**src/rtl/dense_bram_loader.sv**
```systemverilog
// dense_bram_loader
// Write-side front end for the dense waveform BRAM. Packs an incoming
// valid/ready/last sample stream into DATA_WIDTH-bit lines (MSB = last-line
// flag), writes them to sequential BRAM addresses starting at 0, and hands the
// BRAM over to playback once the waveform has been loaded.
//
// Ports:
//   clk, rst        clock, synchronous active-high reset
//   start           begin a load (honoured only when idle)
//   s_data/s_valid/s_last/s_ready   sample stream in
//   write_rdy       BRAM side can accept a write this cycle
//   addr, line_in, we, en           BRAM write port (en mirrors we)
//   generator_mode  playback request, set when a load completes
//   rst_gen_mode    1-cycle pulse restarting playback at address 0
//   lines_written   lines committed in the current/last load
//   busy, done      load in progress / 1-cycle completion pulse
//   overflow        sticky: waveform longer than BRAM_DEPTH lines
`timescale 1ns/1ps
module dense_bram_loader #(
  parameter int DATA_WIDTH   = 257,
  parameter int BRAM_DEPTH   = 600,
  parameter int SAMPLE_WIDTH = 16
) (
  input  logic                          clk,
  input  logic                          rst,
  input  logic                          start,
  input  logic [SAMPLE_WIDTH-1:0]       s_data,
  input  logic                          s_valid,
  input  logic                          s_last,
  output logic                          s_ready,
  input  logic                          write_rdy,
  output logic [$clog2(BRAM_DEPTH)-1:0] addr,
  output logic [DATA_WIDTH-1:0]         line_in,
  output logic                          we,
  output logic                          en,
  output logic                          generator_mode,
  output logic                          rst_gen_mode,
  output logic [$clog2(BRAM_DEPTH):0]   lines_written,
  output logic                          busy,
  output logic                          done,
  output logic                          overflow
);

  localparam int unsigned SPL = (DATA_WIDTH - 1) / SAMPLE_WIDTH;
  localparam int          AW  = $clog2(BRAM_DEPTH);
  localparam int          CW  = $clog2(SPL + 1);
  localparam logic [AW-1:0] LAST_ADDR = AW'(BRAM_DEPTH - 1);

  typedef enum logic [2:0] {IDLE, FILL, WRITE, DRAIN, FINISH} state_t;

  state_t        state;
  logic [CW-1:0] count;
  logic          line_has_last;
  logic          accept;

  assign accept = s_valid & s_ready;

  // The write strobe is a decode of the registered WRITE state gated by
  // write_rdy, so the write lands in the very cycle write_rdy is high while
  // addr and line_in (both registered) are stable.
  assign we = (state == WRITE) & write_rdy;
  assign en = we;

  always_ff @(posedge clk) begin
    if (rst) begin
      state          <= IDLE;
      count          <= '0;
      line_has_last  <= 1'b0;
      s_ready        <= 1'b0;
      addr           <= '0;
      line_in        <= '0;
      generator_mode <= 1'b0;
      rst_gen_mode   <= 1'b0;
      lines_written  <= '0;
      busy           <= 1'b0;
      done           <= 1'b0;
      overflow       <= 1'b0;
    end else begin
      case (state)
        IDLE: begin
          if (start) begin
            state          <= FILL;
            s_ready        <= 1'b1;
            busy           <= 1'b1;
            generator_mode <= 1'b0;
            addr           <= '0;
            lines_written  <= '0;
            overflow       <= 1'b0;
            line_in        <= '0;
            count          <= '0;
            line_has_last  <= 1'b0;
          end
        end

        FILL: begin
          if (accept) begin
            for (int unsigned k = 0; k < SPL; k++) begin
              if (count == CW'(k)) begin
                line_in[k*SAMPLE_WIDTH +: SAMPLE_WIDTH] <= s_data;
              end
            end
            count <= count + 1'b1;
            if (s_last || count == CW'(SPL - 1)) begin
              state         <= WRITE;
              s_ready       <= 1'b0;
              line_has_last <= s_last;
              // The final BRAM line always carries the terminator so playback
              // stops even when the waveform is truncated.
              line_in[DATA_WIDTH-1] <= s_last | (addr == LAST_ADDR);
            end
          end
        end

        WRITE: begin
          if (write_rdy) begin
            lines_written <= lines_written + 1'b1;
            if (line_has_last) begin
              state          <= FINISH;
              done           <= 1'b1;
              rst_gen_mode   <= 1'b1;
              generator_mode <= 1'b1;
            end else if (addr == LAST_ADDR) begin
              overflow <= 1'b1;
              state    <= DRAIN;
              s_ready  <= 1'b1;
            end else begin
              addr    <= addr + 1'b1;
              line_in <= '0;
              count   <= '0;
              state   <= FILL;
              s_ready <= 1'b1;
            end
          end
        end

        DRAIN: begin
          if (accept && s_last) begin
            state          <= FINISH;
            s_ready        <= 1'b0;
            done           <= 1'b1;
            rst_gen_mode   <= 1'b1;
            generator_mode <= 1'b1;
          end
        end

        FINISH: begin
          done         <= 1'b0;
          rst_gen_mode <= 1'b0;
          busy         <= 1'b0;
          state        <= IDLE;
        end

        default: state <= IDLE;
      endcase
    end
  end

endmodule
```
**config.mk**
```make
export PLATFORM = ihp-sg13g2
export DESIGN_NAME = dense_bram_loader
export DESIGN_NICKNAME = d
export VERILOG_FILES = /design/src/rtl/dense_bram_loader.sv
export SDC_FILE = /design/constraint.sdc
export NUM_CORES = 1
export LEC_CHECK = 0
export ABC_AREA = 1
export BUFFER_PORTS_ARGS = -buffer_cell sg13g2_buf_1
export CORE_ASPECT_RATIO = 1.75
export CORE_MARGIN = 20
export CORE_UTILIZATION = 50
export CTS_CLUSTER_DIAMETER = 100
export CTS_CLUSTER_SIZE = 7
export DETAILED_ROUTE_END_ITERATION = 10
export HOLD_SLACK_MARGIN = 0.15
export PLACE_DENSITY = 0.8
export SETUP_SLACK_MARGIN = 0.4
export SYNTH_ARGS = -nofsm -noshare
export SYNTH_HDL_FRONTEND = slang
export SYNTH_SLANG_ARGS = --single-unit
```
**constraint.sdc**
```tcl
create_clock -name clk -period 1.3 [get_ports clk]
set_input_delay 0.195 -clock clk [delete_from_list [all_inputs] [get_ports clk]]
set_output_delay 0.195 -clock clk [all_outputs]
set_load 0.05 [all_outputs]
```
==> qor_table.md, run 1 <==
| Metric | This run |
|:---|:---|
| Total count of hold-check failures in the final report | 0 |
| Type of element launching the critical path | flop |
| Sequential area share after synthesis | 54.3% |
| HPWL Detailed | 52.4 mm |
| Peak Freq | 0.628 GHz |
| Pins over their fanout limit | 0 |
| Min cycle time layout | 1590 ps |
| H-Tree Depth | 3 |
| Register bit total from synthesis | 292 |
| Number of buffers between clock root and the deepest sink | 3 |
| Synth-to-Final Area Change | 51.6% |
| Largest net degree at the start of global routing | 9 |
| Crit path max fanout | 8 |
| Starting density of the core | 50.9% |
| CTS buffer count | 51 |
| Clk network pwr share | 16.0% |
| PD cells | 1480 nW/µm² |
| Share of total power in sequential cells | 33.1% |
| Gate count of the mapped netlist | 1,465 |
| Overall power of the completed layout | 59.0 mW |
| Average vias per placed instance | 5.57 |
| Dpl ws | -175 ps |
| Net switching power figure | 22.9 mW |
| RSZ-0062 raised after global routing | true |
| Worst reg2reg path endpoint | line_in[158]$_SDFFE_PP0P_ |
| Total wirelength of the detailed-routed design | 74.4 mm |
| Number of global-route vias before repair | 13,400 |
| Count of yosys warnings during synthesis | 1 |
| Top-level port count | 308 |
| Root buf cell | sg13g2_buf_16 |
| Length of the first detailed-routing pass in iterations | 5 |
| Overall die width | 213 µm |
| Multi-input gate area in the final layout | 11,700 µm² |
| Class of the tightest hold or removal check | primary input to flop |
| Layout filler cell count | 1,926 |
| Endpoint kind of the worst setup timing path | flop |
| Beginning of the worst hold path | s_data[12] |
| Aggregate global-route resource usage | 13.1% |
| Most frequent standard cell in the layout excluding fill and tap cells | sg13g2_nor2_2 |
| Arrival @ worst endpoint | 1710 ps |
| Most frequent cells in the layout | sg13g2_nor2_2 (440), sg13g2_buf_1 (378), sg13g2_tiehi (292), sg13g2_dfrbpq_1 (274), sg13g2_nor3_2 (230) |
| Number of design-rule violations left by the first detailed-router iteration | 867 |
| Design Area, Final | 39,900 µm² |
| Number of DRC violations after detailed routing | 0 |
| Remaining Overflow, GRT | 0 |
| Die Outline Area | 73,300 µm² |
| Metal3 wire len | 30.6 mm |
| Maximum capacitance violations | 0 |
| Endpoint of the worst hold-timing path | line_in[252]$_SDFFE_PP0P_ |
| Antenna diodes | 0 |
| Worst Slack Setup Final | -293 ps |
| Worst EP required | 1420 ps |
| Setup TNS | -55,580 ps |
| Clock tree from TritonCTS | done |
| Relative slew margins | 88.5% |
| Die H | 344 µm |
| Final worst clock skew | 5.82 ps |
| Placement Rows | 79 |
| Floorplan Core Area | 51,700 µm² |
| Mapped Area | 26,300 µm² |
| WL Metal4 | 4.47 mm |
| Part of the power in combinational logic | 50.9% |
| Crit path kind | flop to flop |
| Total number of vias | 13,300 |
| WL Metal2 | 39.3 mm |
| Final clock period utilization by the worst path | 123% |
| Tapcell count | 0 |
| Global-route wire length before repair | 107 mm |
| Leakage Power | 1160 nW |
| Outcome | finished, violations left |
| Clock transition at the registers of the reported paths | 30 ps |
| Number of nets with antenna violations after routing | 0 |
| Setup violators final | 287 |
| Startpoint of the lowest-slack register-to-register path | state[2]$_SDFFE_PP0P_ |
| Failing checks | setup timing |
| Total area of sequential cells | 14,300 µm² |
| Peak VDD IR | 0.0196 V |
| Internal Power | 36.1 mW |
| Layout cell share with drive strength beyond 1 | 48.9% |
| Initial antenna violation count | 0 |
| Number of buffers inserted by port buffering | 307 |
| Sinks on Clock Net | 292 |
| Final number of max-transition violations | 0 |
| Number of unique standard cell types used by synthesis | 27 |
| Total number of nets in the final design | 2,399 |
| Clock network latency to the later pin of the worst-skew pair | 280 ps |
| Slew at the pin closest to its max-slew limit | 289 ps |
| Depth of the most critical reg-to-reg path | 15 |
| Mean instance size in the synthesized netlist | 18.0 µm² |
| Finished Core Util | 77.1% |
| Routed length per instance | 31.1 µm |
| Slack of the worst reg-to-reg path | -290 ps |
| Net switching share of the total power | 38.8% |
| Global placer's final weighted congestion | 0.564 |
| Hold Path Stages | 5 |
| Placed Area | 33,700 µm² |
registers in the layout (all words and copies together), names as in the netlist:
register and count:
line_in 257, lines_written 11, addr 10, count 5, state 3, busy 1, done 1, generator_mode 1
line_has_last 1, overflow 1, s_ready 1
area by class of cell:
cell class	instances	area share [%]
Clock buffer	65	6.63
Clock inverter	1	0.0182
Inverter	48	0.887
Multi-Input combinational cell	1011	29.4
Sequential cell	292	35.9
Tie cell	292	5.31
Timing Repair Buffer	681	21.8
cells by family after synthesis:
family          synth area share, %
compound gates                 2.48
xor+xnor                      0.110
buf+inv                        8.20
flops                          54.3
other cells                  0.0276
simple gates                   34.8
per-layer routing:
layer	track usage, %	part of all wire [%]	vias to the layer above
Metal1	-	-	6524
Metal2	34.2	53	6285
Metal3	19.0	41	500
Metal4	0.865	6.0	0
Metal5	0	0	-
worst max-delay path by stage:
stage | slack, ps | cells past startpoint | end | from
2_1_floorplan | -5 | 13 | line_in[218]$_SDFFE_PP0P_ | addr[1]$_SDFFE_PP0P_
3_3_place_gp | -170 | 11 | line_in[169]$_SDFFE_PP0P_ | state[1]$_SDFFE_PP0P_
3_5_place_dp | -170 | 10 | line_in[59]$_SDFFE_PP0P_ | state[1]$_SDFFE_PP0P_
4_1_cts | -140 | 14 | line_in[164]$_SDFFE_PP0P_ | state[2]$_SDFFE_PP0P_
5_1_grt | -410 | 18 | line_has_last$_SDFFE_PP0P_ | state[2]$_SDFFE_PP0P_
6_report | -290 | 15 | line_in[158]$_SDFFE_PP0P_ | state[2]$_SDFFE_PP0P_
cell usage after synthesis (all sizes together):
cell type / instances / area (µm²)
nor2b: 29 / 332
tiehi: 1 / 7.26
buf: 113 / 1850
dfrbpq: 292 / 14300
inv: 48 / 303
o21ai: 26 / 236
and3: 2 / 25.4
a21oi: 46 / 417
nand4: 2 / 21.8
nand3: 28 / 254
nand2: 82 / 660
xor2: 1 / 14.5
nor3: 264 / 3500
and2: 1 / 9.07
nor2: 527 / 4350
xnor2: 1 / 14.5
nand2b: 2 / 18.1
repair_timing:
item                                   4_1_cts  5_1_grt
hold buffers                                 1        0
endpoints found under the hold margin        1        0
setup endpoints to repair                  571      563
setup buffers                               47       27
gates resized for setup                    340      153
pin swaps                                  148       79
cloned                                       0        0
worst max-delay path: stages (launching register included):
cell and delay (ps):
sg13g2_dfrbpq_2 210, sg13g2_inv_4 30, sg13g2_nand2_2 40, sg13g2_nor3_2 40
sg13g2_buf_2 80, sg13g2_nor2_2 60, sg13g2_inv_2 40, sg13g2_nor2b_2 50
sg13g2_nand3_1 180, sg13g2_buf_8 160, sg13g2_buf_16 90, sg13g2_nor2b_2 60
sg13g2_buf_8 110, sg13g2_buf_16 90, sg13g2_nor2_2 40, sg13g2_nor3_2 140
power by group through the flow:
stage	sequential (mW)	combinational, mW	clock, mW
3_3_place_gp	19.3	24.1	0
2_1_floorplan	25.0	12.6	0
4_1_cts	19.4	28.1	9.43
5_1_grt	19.8	31.7	9.83
3_5_place_dp	19.4	24.6	0
6_report	19.5	30.1	9.45
stage by stage:
step	cells	hold slack (ps)
2_1_floorplan	1756	277
3_3_place_gp	2249	272
3_5_place_dp	2249	278
4_1_cts	2363	192
5_1_grt	2390	212
6_report	2390	230
No activity file was read; power rests on OpenSTA's default activity.
==> run 2: changes to the inputs <==
Settings changed: CORE_MARGIN 20 to unset.
==> run 2 against run 1 <==
Against the previous run:
- the flow still finishes with violations (setup timing)
- die area fell by 3.8%
- largest cell class unchanged
- wire length fell by 3.0%
- power fell by 2.2%
- global-route usage barely moved
- highest routed layer unchanged
- count of clock-buffer cells in the layout did not move
- largest power group unchanged
- sequential power barely moved
- final area fell by 2.1%
- critical path depth fell by 2
- critical endpoint is now line_in[42]$_SDFFE_PP0P_
==> qor_table.md, run 2 (synthesis results as in run 1) <==
| Metric | This run | Change |
|:---|:---|:---|
| Number of buffers between clock root and the deepest sink | 3 | unchanged |
| Number of global-route vias before repair | 13,300 | was 13,400 |
| Clock transition at the registers of the reported paths | 20 ps | was 30 ps |
| Crit path launch | state[0]$_SDFFE_PP0P_ | was state[2]$_SDFFE_PP0P_ |
| Crit path kind | flop to flop | unchanged |
| Layout Cells excl Fill | 2,348 | was 2,390 |
| Stage delay of the slowest cell on the critical path | 200 ps | was 210 ps |
| Average vias per placed instance | 5.59 | was 5.57 |
| Pins over their fanout limit | 0 | unchanged |
| Dpl ws | -153 ps | was -175 ps |
| Die H | 339 µm | was 344 µm |
| Setup TNS | -32,330 ps | was -55,580 ps |
| PD cells | 1480 nW/µm² | about the same |
| Most frequent CP cell | sg13g2_nor2_2 |  |
| Overall power of the completed layout | 57.7 mW | was 59.0 mW |
| Initial antenna violation count | 0 | unchanged |
| Remaining Overflow, GRT | 0 | unchanged |
| Reg with most FFs | line_in | unchanged |
| Global placer's final weighted congestion | 0.547 | was 0.564 |
| Aggregate global-route resource usage | 13.1% | about the same |
| Beginning of the worst hold path | s_data[12] | unchanged |
| Startpoint of the lowest-slack register-to-register path | state[0]$_SDFFE_PP0P_ | was state[2]$_SDFFE_PP0P_ |
| Outcome | finished, violations left | unchanged |
| Hold_ws | 208 ps | was 230 ps |
| Most frequent standard cell in the layout excluding fill and tap cells | sg13g2_nor2_2 | unchanged |
| Worst Slack Setup Final | -167 ps | was -293 ps |
| Leakage Power | 1180 nW | was 1160 nW |
| Layout cell share with drive strength beyond 1 | 50.1% | was 48.9% |
| Antenna diodes | 0 | unchanged |
| Number of DRC violations after detailed routing | 0 | unchanged |
| Sinks on Clock Net | 292 | unchanged |
| Largest net degree at the start of global routing | 9 | unchanged |
| CTS buffer count | 51 | unchanged |
| Class of the tightest hold or removal check | primary input to flop | unchanged |
| H-Tree Depth | 3 | unchanged |
| Final clock period utilization by the worst path | 113% | was 123% |
| Routed length per instance | 30.7 µm | was 31.1 µm |
| Most frequent cells in the layout | sg13g2_nor2_2 (454), sg13g2_buf_1 (326), sg13g2_tiehi (292), sg13g2_dfrbpq_1 (275), sg13g2_nor3_2 (238) | was sg13g2_nor2_2 (440), sg13g2_buf_1 (378), sg13g2_tiehi (292), sg13g2_dfrbpq_1 (274), sg13g2_nor3_2 (230) |
| Cell chain of the critical path | nor2_2 > nand2_2 > nor2_2 > nor2_2 > inv_2 > nor2b_2 > nand3_1 > buf_8 > buf_16 > nor2b_2 > buf_8 > nor2_2 > nor3_2 | was inv_4 > nand2_2 > nor3_2 > buf_2 > nor2_2 > inv_2 > nor2b_2 > nand3_1 > buf_8 > buf_16 > nor2b_2 > buf_8 > buf_16 > nor2_2 > nor3_2 |
| Peak VDD IR | 0.0291 V | was 0.0196 V |
| Slew at the pin closest to its max-slew limit | 273 ps | was 289 ps |
| Floorplan Core Area | 51,600 µm² | was 51,700 µm² |
| Number of design-rule violations left by the first detailed-router iteration | 972 | was 867 |
| Final worst clock skew | 8.06 ps | was 5.82 ps |
| Design Area, Final | 39,100 µm² | was 39,900 µm² |
| Largest registers in the final layout | line_in (257), lines_written (11), addr (10) | unchanged |
| Endpoint kind of the worst setup timing path | flop | unchanged |
| Placement Rows | 79 | unchanged |
| Total number of nets in the final design | 2,357 | was 2,399 |
| Length of the first detailed-routing pass in iterations | 5 | unchanged |
| Finished Core Util | 75.7% | was 77.1% |
| Peak Freq | 0.682 GHz | was 0.628 GHz |
| Clock tree from TritonCTS | done | unchanged |
| Die Outline Area | 70,600 µm² | was 73,300 µm² |
| Setup violators final | 281 | was 287 |
| Arrival @ worst endpoint | 1610 ps | was 1710 ps |
| Synth-to-Final Area Change | 48.4% | was 51.6% |
| Slowest-stage cell, CP | sg13g2_dfrbpq_2 | unchanged |
| Root buf cell | sg13g2_buf_16 | unchanged |
| Total count of hold-check failures in the final report | 0 | unchanged |
| Starting density of the core | 51.0% | was 50.9% |
| Placed instance count | 2,229 | was 2,249 |
| Worst EP required | 1440 ps | was 1420 ps |
| Number of buffers inserted by port buffering | 307 | unchanged |
| HPWL Detailed | 52.2 mm | was 52.4 mm |
| Tapcell count | 0 | unchanged |
| Total wirelength of the detailed-routed design | 72.1 mm | was 74.4 mm |
| Overall die width | 208 µm | was 213 µm |
| Type of element launching the critical path | flop | unchanged |
| Final number of max-transition violations | 0 | unchanged |
| Min cycle time layout | 1470 ps | was 1590 ps |
| Placed Area | 33,400 µm² | was 33,700 µm² |
| Failing checks | setup timing | unchanged |
| Relative slew margins | 89.1% | was 88.5% |
| Top-level port count | 308 | unchanged |
| Number of nets with antenna violations after routing | 0 | unchanged |
| Global-route wire length before repair | 104 mm | was 107 mm |
| Category of cells accounting for the largest share of critical-path delay | simple AND/OR/NAND/NOR gates | unchanged |
| Crit path max fanout | 8 | unchanged |
| Worst Path Buf+Inv | 4 | was 7 |
| Largest register FFs | 257 | unchanged |
| Clock network latency to the later pin of the worst-skew pair | 280 ps | about the same |
| Total number of vias | 13,100 | was 13,300 |
| RSZ-0062 raised after global routing | true | unchanged |
| Maximum capacitance violations | 0 | unchanged |
run 2: cell types whose count changed in the layout (fill, tap and decap cells not counted), sizes merged:
| cell | previous run | this run |
|---|---|---|
| buf | 745 | 703 |
run 2: area by class of cell:
cell class / count / area (µm²)
inverter: 48 / 347
clock inverter: 1 / 7.26
fill: 1985 / 12500
clock buffer: 65 / 2640
tie: 292 / 2120
sequential: 292 / 14300
multi-input combinational: 1011 / 11700
timing repair buffer: 639 / 7870
run 2: tightest hold or removal path: cells and delay by family:
kind	cells	cell delay, ps
and+or+nand+nor	2	90
buffers and inverters	2	100
AOI/OAI and AO/OA	1	60
run 2: routing by layer:
| metal | GRT usage (%) | routed length, µm |
|---|---|---|
| Metal2 | 33.3 | 38800 |
| Metal3 | 19.0 | 29100 |
| Metal4 | 1.29 | 4220 |
| Metal5 | 0 | 0 |
run 2: worst paths after layout:
path	endpoint	cells past startpoint	slack (ps)
min	line_in[252]$_SDFFE_PP0P_	5	210
max reg2reg	line_in[42]$_SDFFE_PP0P_	13	-170
max	line_in[42]$_SDFFE_PP0P_	13	-170
min reg2reg	busy$_SDFFE_PP0P_	2	280
run 2: where the power goes:
group / total, mW / internal [mW] / switching (mW)
Combinational: 28.8 / 11.1 / 17.7
Clock: 9.43 / 6.44 / 3.00
Sequential: 19.5 / 17.6 / 1.94
run 2: what timing repair did:
item                                   in CTS  in global routing
pin swaps                                 183                 98
endpoints found under the hold margin       1                  0
resized for setup                         374                102
hold buffers                                1                  0
gates cloned                                0                  0
setup buffers                              31                 21
setup endpoints to repair                 573                555
==> run 3: changes to the inputs <==
Settings changed: CORE_UTILIZATION 50 to 56, PLACE_DENSITY 0.8 to 0.84, RECOVER_POWER set to 25.
Clock period 1.3 ns to 1.4 ns, I/O delays scaled along.
==> run 3 against run 2 <==
Against the previous run:
- the flow still finishes with violations (setup timing)
- sequential share of layout area grew 0.76 points
- global-route usage grew 1.2 points
- maximum frequency shrank 6.6%
- clock skew grew 5.3 ps
- core utilization grew 7.0 points
- clock power shrank 7.3%
- hold slack gained 40 ps
- highest routed layer is now Metal5
==> qor_table.md, run 3 (synthesis results as in run 1) <==
| Metric | This run | Change |
|:---|:---|:---|
| Largest net degree at the start of global routing | 9 | unchanged |
| Worst EP required | 1490 ps | was 1440 ps |
| Startpoint of the lowest-slack register-to-register path | addr[4]$_SDFFE_PP0P_ | was state[0]$_SDFFE_PP0P_ |
| Hold Path Stages | 5 | unchanged |
| Final worst clock skew | 13.4 ps | was 8.06 ps |
| Class of the tightest hold or removal check | primary input to flop | unchanged |
| Routed length per instance | 32.6 µm | was 30.7 µm |
| Total number of vias | 13,500 | was 13,100 |
| Number of design-rule violations left by the first detailed-router iteration | 1,110 | was 972 |
| Arrival @ worst endpoint | 1660 ps | was 1610 ps |
| Placed instance count | 2,186 | was 2,229 |
| Min cycle time layout | 1570 ps | was 1470 ps |
| Placement Rows | 75 | was 79 |
| Number of DRC violations after detailed routing | 0 | unchanged |
| Initial antenna violation count | 0 | unchanged |
| Outcome | finished, violations left | unchanged |
| Number of buffers between clock root and the deepest sink | 3 | unchanged |
| Stage delay of the slowest cell on the critical path | 210 ps | was 200 ps |
| Layout filler cell count | 1,516 | was 1,985 |
| Total number of nets in the final design | 2,361 | was 2,357 |
| Peak VDD IR | 0.0185 V | was 0.0291 V |
| Layout cell share with drive strength beyond 1 | 43.1% | was 50.1% |
| Worst reg2reg path endpoint | line_in[176]$_SDFFE_PP0P_ | was line_in[42]$_SDFFE_PP0P_ |
| Sinks on Clock Net | 292 | unchanged |
| Pins over their fanout limit | 0 | unchanged |
| Crit path max fanout | 8 | unchanged |
| Total wirelength of the detailed-routed design | 76.5 mm | was 72.1 mm |
| Largest registers in the final layout | line_in (257), lines_written (11), addr (10) | unchanged |
| Beginning of the worst hold path | s_data[11] | was s_data[12] |
| Clock network latency to the later pin of the worst-skew pair | 280 ps | about the same |
| PD cells | 1390 nW/µm² | was 1480 nW/µm² |
| Final clock period utilization by the worst path | 112% | was 113% |
| Overall power of the completed layout | 53.1 mW | was 57.7 mW |
| Length of the first detailed-routing pass in iterations | 5 | unchanged |
| Synth-to-Final Area Change | 45.4% | was 48.4% |
| Most frequent cells in the layout | sg13g2_buf_1 (439), sg13g2_nor2_2 (419), sg13g2_tiehi (292), sg13g2_dfrbpq_1 (275), sg13g2_nor3_2 (209) | was sg13g2_nor2_2 (454), sg13g2_buf_1 (326), sg13g2_tiehi (292), sg13g2_dfrbpq_1 (275), sg13g2_nor3_2 (238) |
| Reg with most FFs | line_in | unchanged |
| Die Outline Area | 64,000 µm² | was 70,600 µm² |
| Leakage Power | 893 nW | was 1180 nW |
| Average vias per placed instance | 5.74 | was 5.59 |
| Tapcell count | 0 | unchanged |
| Relative slew margins | 87.4% | was 89.1% |
| Cell chain of the critical path | nand2_2 > nor3_2 > nand2_2 > nor2_2 > nand2_2 > nand3_1 > buf_8 > inv_8 > buf_16 > nand2_2 > buf_8 > nor2_2 > nor3_1 | was nor2_2 > nand2_2 > nor2_2 > nor2_2 > inv_2 > nor2b_2 > nand3_1 > buf_8 > buf_16 > nor2b_2 > buf_8 > nor2_2 > nor3_2 |
| Number of global-route vias before repair | 12,900 | was 13,300 |
| Total count of hold-check failures in the final report | 0 | unchanged |
| H-Tree Depth | 3 | unchanged |
| Aggregate global-route resource usage | 14.3% | was 13.1% |
| Type of element launching the critical path | flop | unchanged |
| Peak Freq | 0.637 GHz | was 0.682 GHz |
| CTS buffer count | 51 | unchanged |
| Remaining Overflow, GRT | 0 | unchanged |
| Depth of the most critical reg-to-reg path | 13 | unchanged |
| Crit path kind | flop to flop | unchanged |
| Setup violators final | 225 | was 281 |
| Failing checks | setup timing | unchanged |
| Clock transition at the registers of the reported paths | 30 ps | was 20 ps |
| Most frequent CP cell | sg13g2_nand2_2 | was sg13g2_nor2_2 |
| HPWL Detailed | 51.1 mm | was 52.2 mm |
| Die H | 322 µm | was 339 µm |
| Global placer's final weighted congestion | 0.535 | was 0.547 |
| Starting density of the core | 56.9% | was 51.0% |
| Crit path launch | addr[4]$_SDFFE_PP0P_ | was state[0]$_SDFFE_PP0P_ |
| Number of buffers inserted by port buffering | 307 | unchanged |
| Global-route wire length before repair | 103 mm | was 104 mm |
| Endpoint kind of the worst setup timing path | flop | unchanged |
| Largest register FFs | 257 | unchanged |
| Slowest-stage cell, CP | sg13g2_nor3_1 | was sg13g2_dfrbpq_2 |
| Final number of max-transition violations | 0 | unchanged |
| Root buf cell | sg13g2_buf_16 | unchanged |
| Antenna diodes | 0 | unchanged |
| Overall die width | 199 µm | was 208 µm |
| Clock tree from TritonCTS | done | unchanged |
| Most frequent standard cell in the layout excluding fill and tap cells | sg13g2_buf_1 | was sg13g2_nor2_2 |
| Number of nets with antenna violations after routing | 0 | unchanged |
| Maximum capacitance violations | 0 | unchanged |
| Floorplan Core Area | 46,300 µm² | was 51,600 µm² |
| Slack of the worst reg-to-reg path | -170 ps | about the same |
| RSZ-0062 raised after global routing | true | unchanged |
| Endpoint of the worst hold-timing path | line_in[171]$_SDFFE_PP0P_ | was line_in[252]$_SDFFE_PP0P_ |
| Layout Cells excl Fill | 2,348 | unchanged |
| Worst Slack Setup Final | -171 ps | was -167 ps |
| Top-level port count | 308 | unchanged |
| Slew at the pin closest to its max-slew limit | 317 ps | was 273 ps |
-- run 3: cell count changes in the layout (fill, tap and decap cells not counted), moves of 4 or more --
cell	before	now
sg13g2_a21oi_1	32	28
sg13g2_a21oi_2	14	18
sg13g2_buf_1	326	439
sg13g2_buf_16	73	67
sg13g2_buf_2	146	48
sg13g2_buf_4	25	19
sg13g2_inv_4	2	8
sg13g2_nand2_1	54	46
sg13g2_nand2_2	28	36
sg13g2_nor2_1	73	108
sg13g2_nor2_2	454	419
sg13g2_nor3_1	26	55
sg13g2_nor3_2	238	209
-- run 3: routing by layer --
metal	share of wire (%)	global-route usage, %	wire [µm]
Metal5	0.13	0	96
Metal4	7.9	1.15	6060
Metal3	39	20.4	29900
Metal2	53	37.4	40400
-- run 3: worst max-delay path: cells and delay by family (launching register included) --
| family | cells | cell delay (ps) |
|---|---|---|
| buffers and inverters | 4 | 360 |
| DFF | 1 | 200 |
| and+or+nand+nor | 9 | 820 |
-- run 3: cell type report --
cell class,instances,area (µm²),area share (%)
clock buffer,61,2610,6.83
inverter,48,347,0.906
tie,292,2120,5.54
timing repair buffer,643,7400,19.4
clock inverter,1,7.26,0.0190
sequential,292,14300,37.5
multi-input combinational,1011,11400,29.9
-- run 3: stage by stage --
stage / cell area, µm² / setup TNS, ps / util (%) / hold slack, ps / worst slack (ps)
2_1_floorplan: 29700 / 0 / - / 277 / 94.5
3_3_place_gp: 32700 / -5570 / 70.8 / 272 / -95.9
3_5_place_dp: 32700 / -27460 / 70.8 / 275 / -291
4_1_cts: 36700 / -2470 / 79.3 / 210 / -40.5
5_1_grt: 38300 / -37500 / 82.7 / 225 / -232
6_report: 38300 / -9890 / 82.7 / 248 / -171
-- run 3: worst max path at each step --
stage | slack (ps) | endpoint
5_1_grt | -230 | line_in[35]$_SDFFE_PP0P_
3_3_place_gp | -100 | line_in[225]$_SDFFE_PP0P_
6_report | -170 | line_in[176]$_SDFFE_PP0P_
4_1_cts | -40 | line_in[25]$_SDFFE_PP0P_
2_1_floorplan | 90 | line_in[218]$_SDFFE_PP0P_
3_5_place_dp | -290 | line_in[121]$_SDFFE_PP0P_
-- run 3: repair_timing --
action,4_1_cts,5_1_grt
hold endpoints to repair,1,0
gates resized for setup,151,169
pin swaps,37,57
hold buffers,1,0
setup endpoints to repair,293,299
setup buffers,41,58
-- run 3: power by group --
group | internal, mW | switching [mW]
Sequential | 16.3 | 1.75
Clock | 5.95 | 2.79
Combinational | 9.75 | 16.6
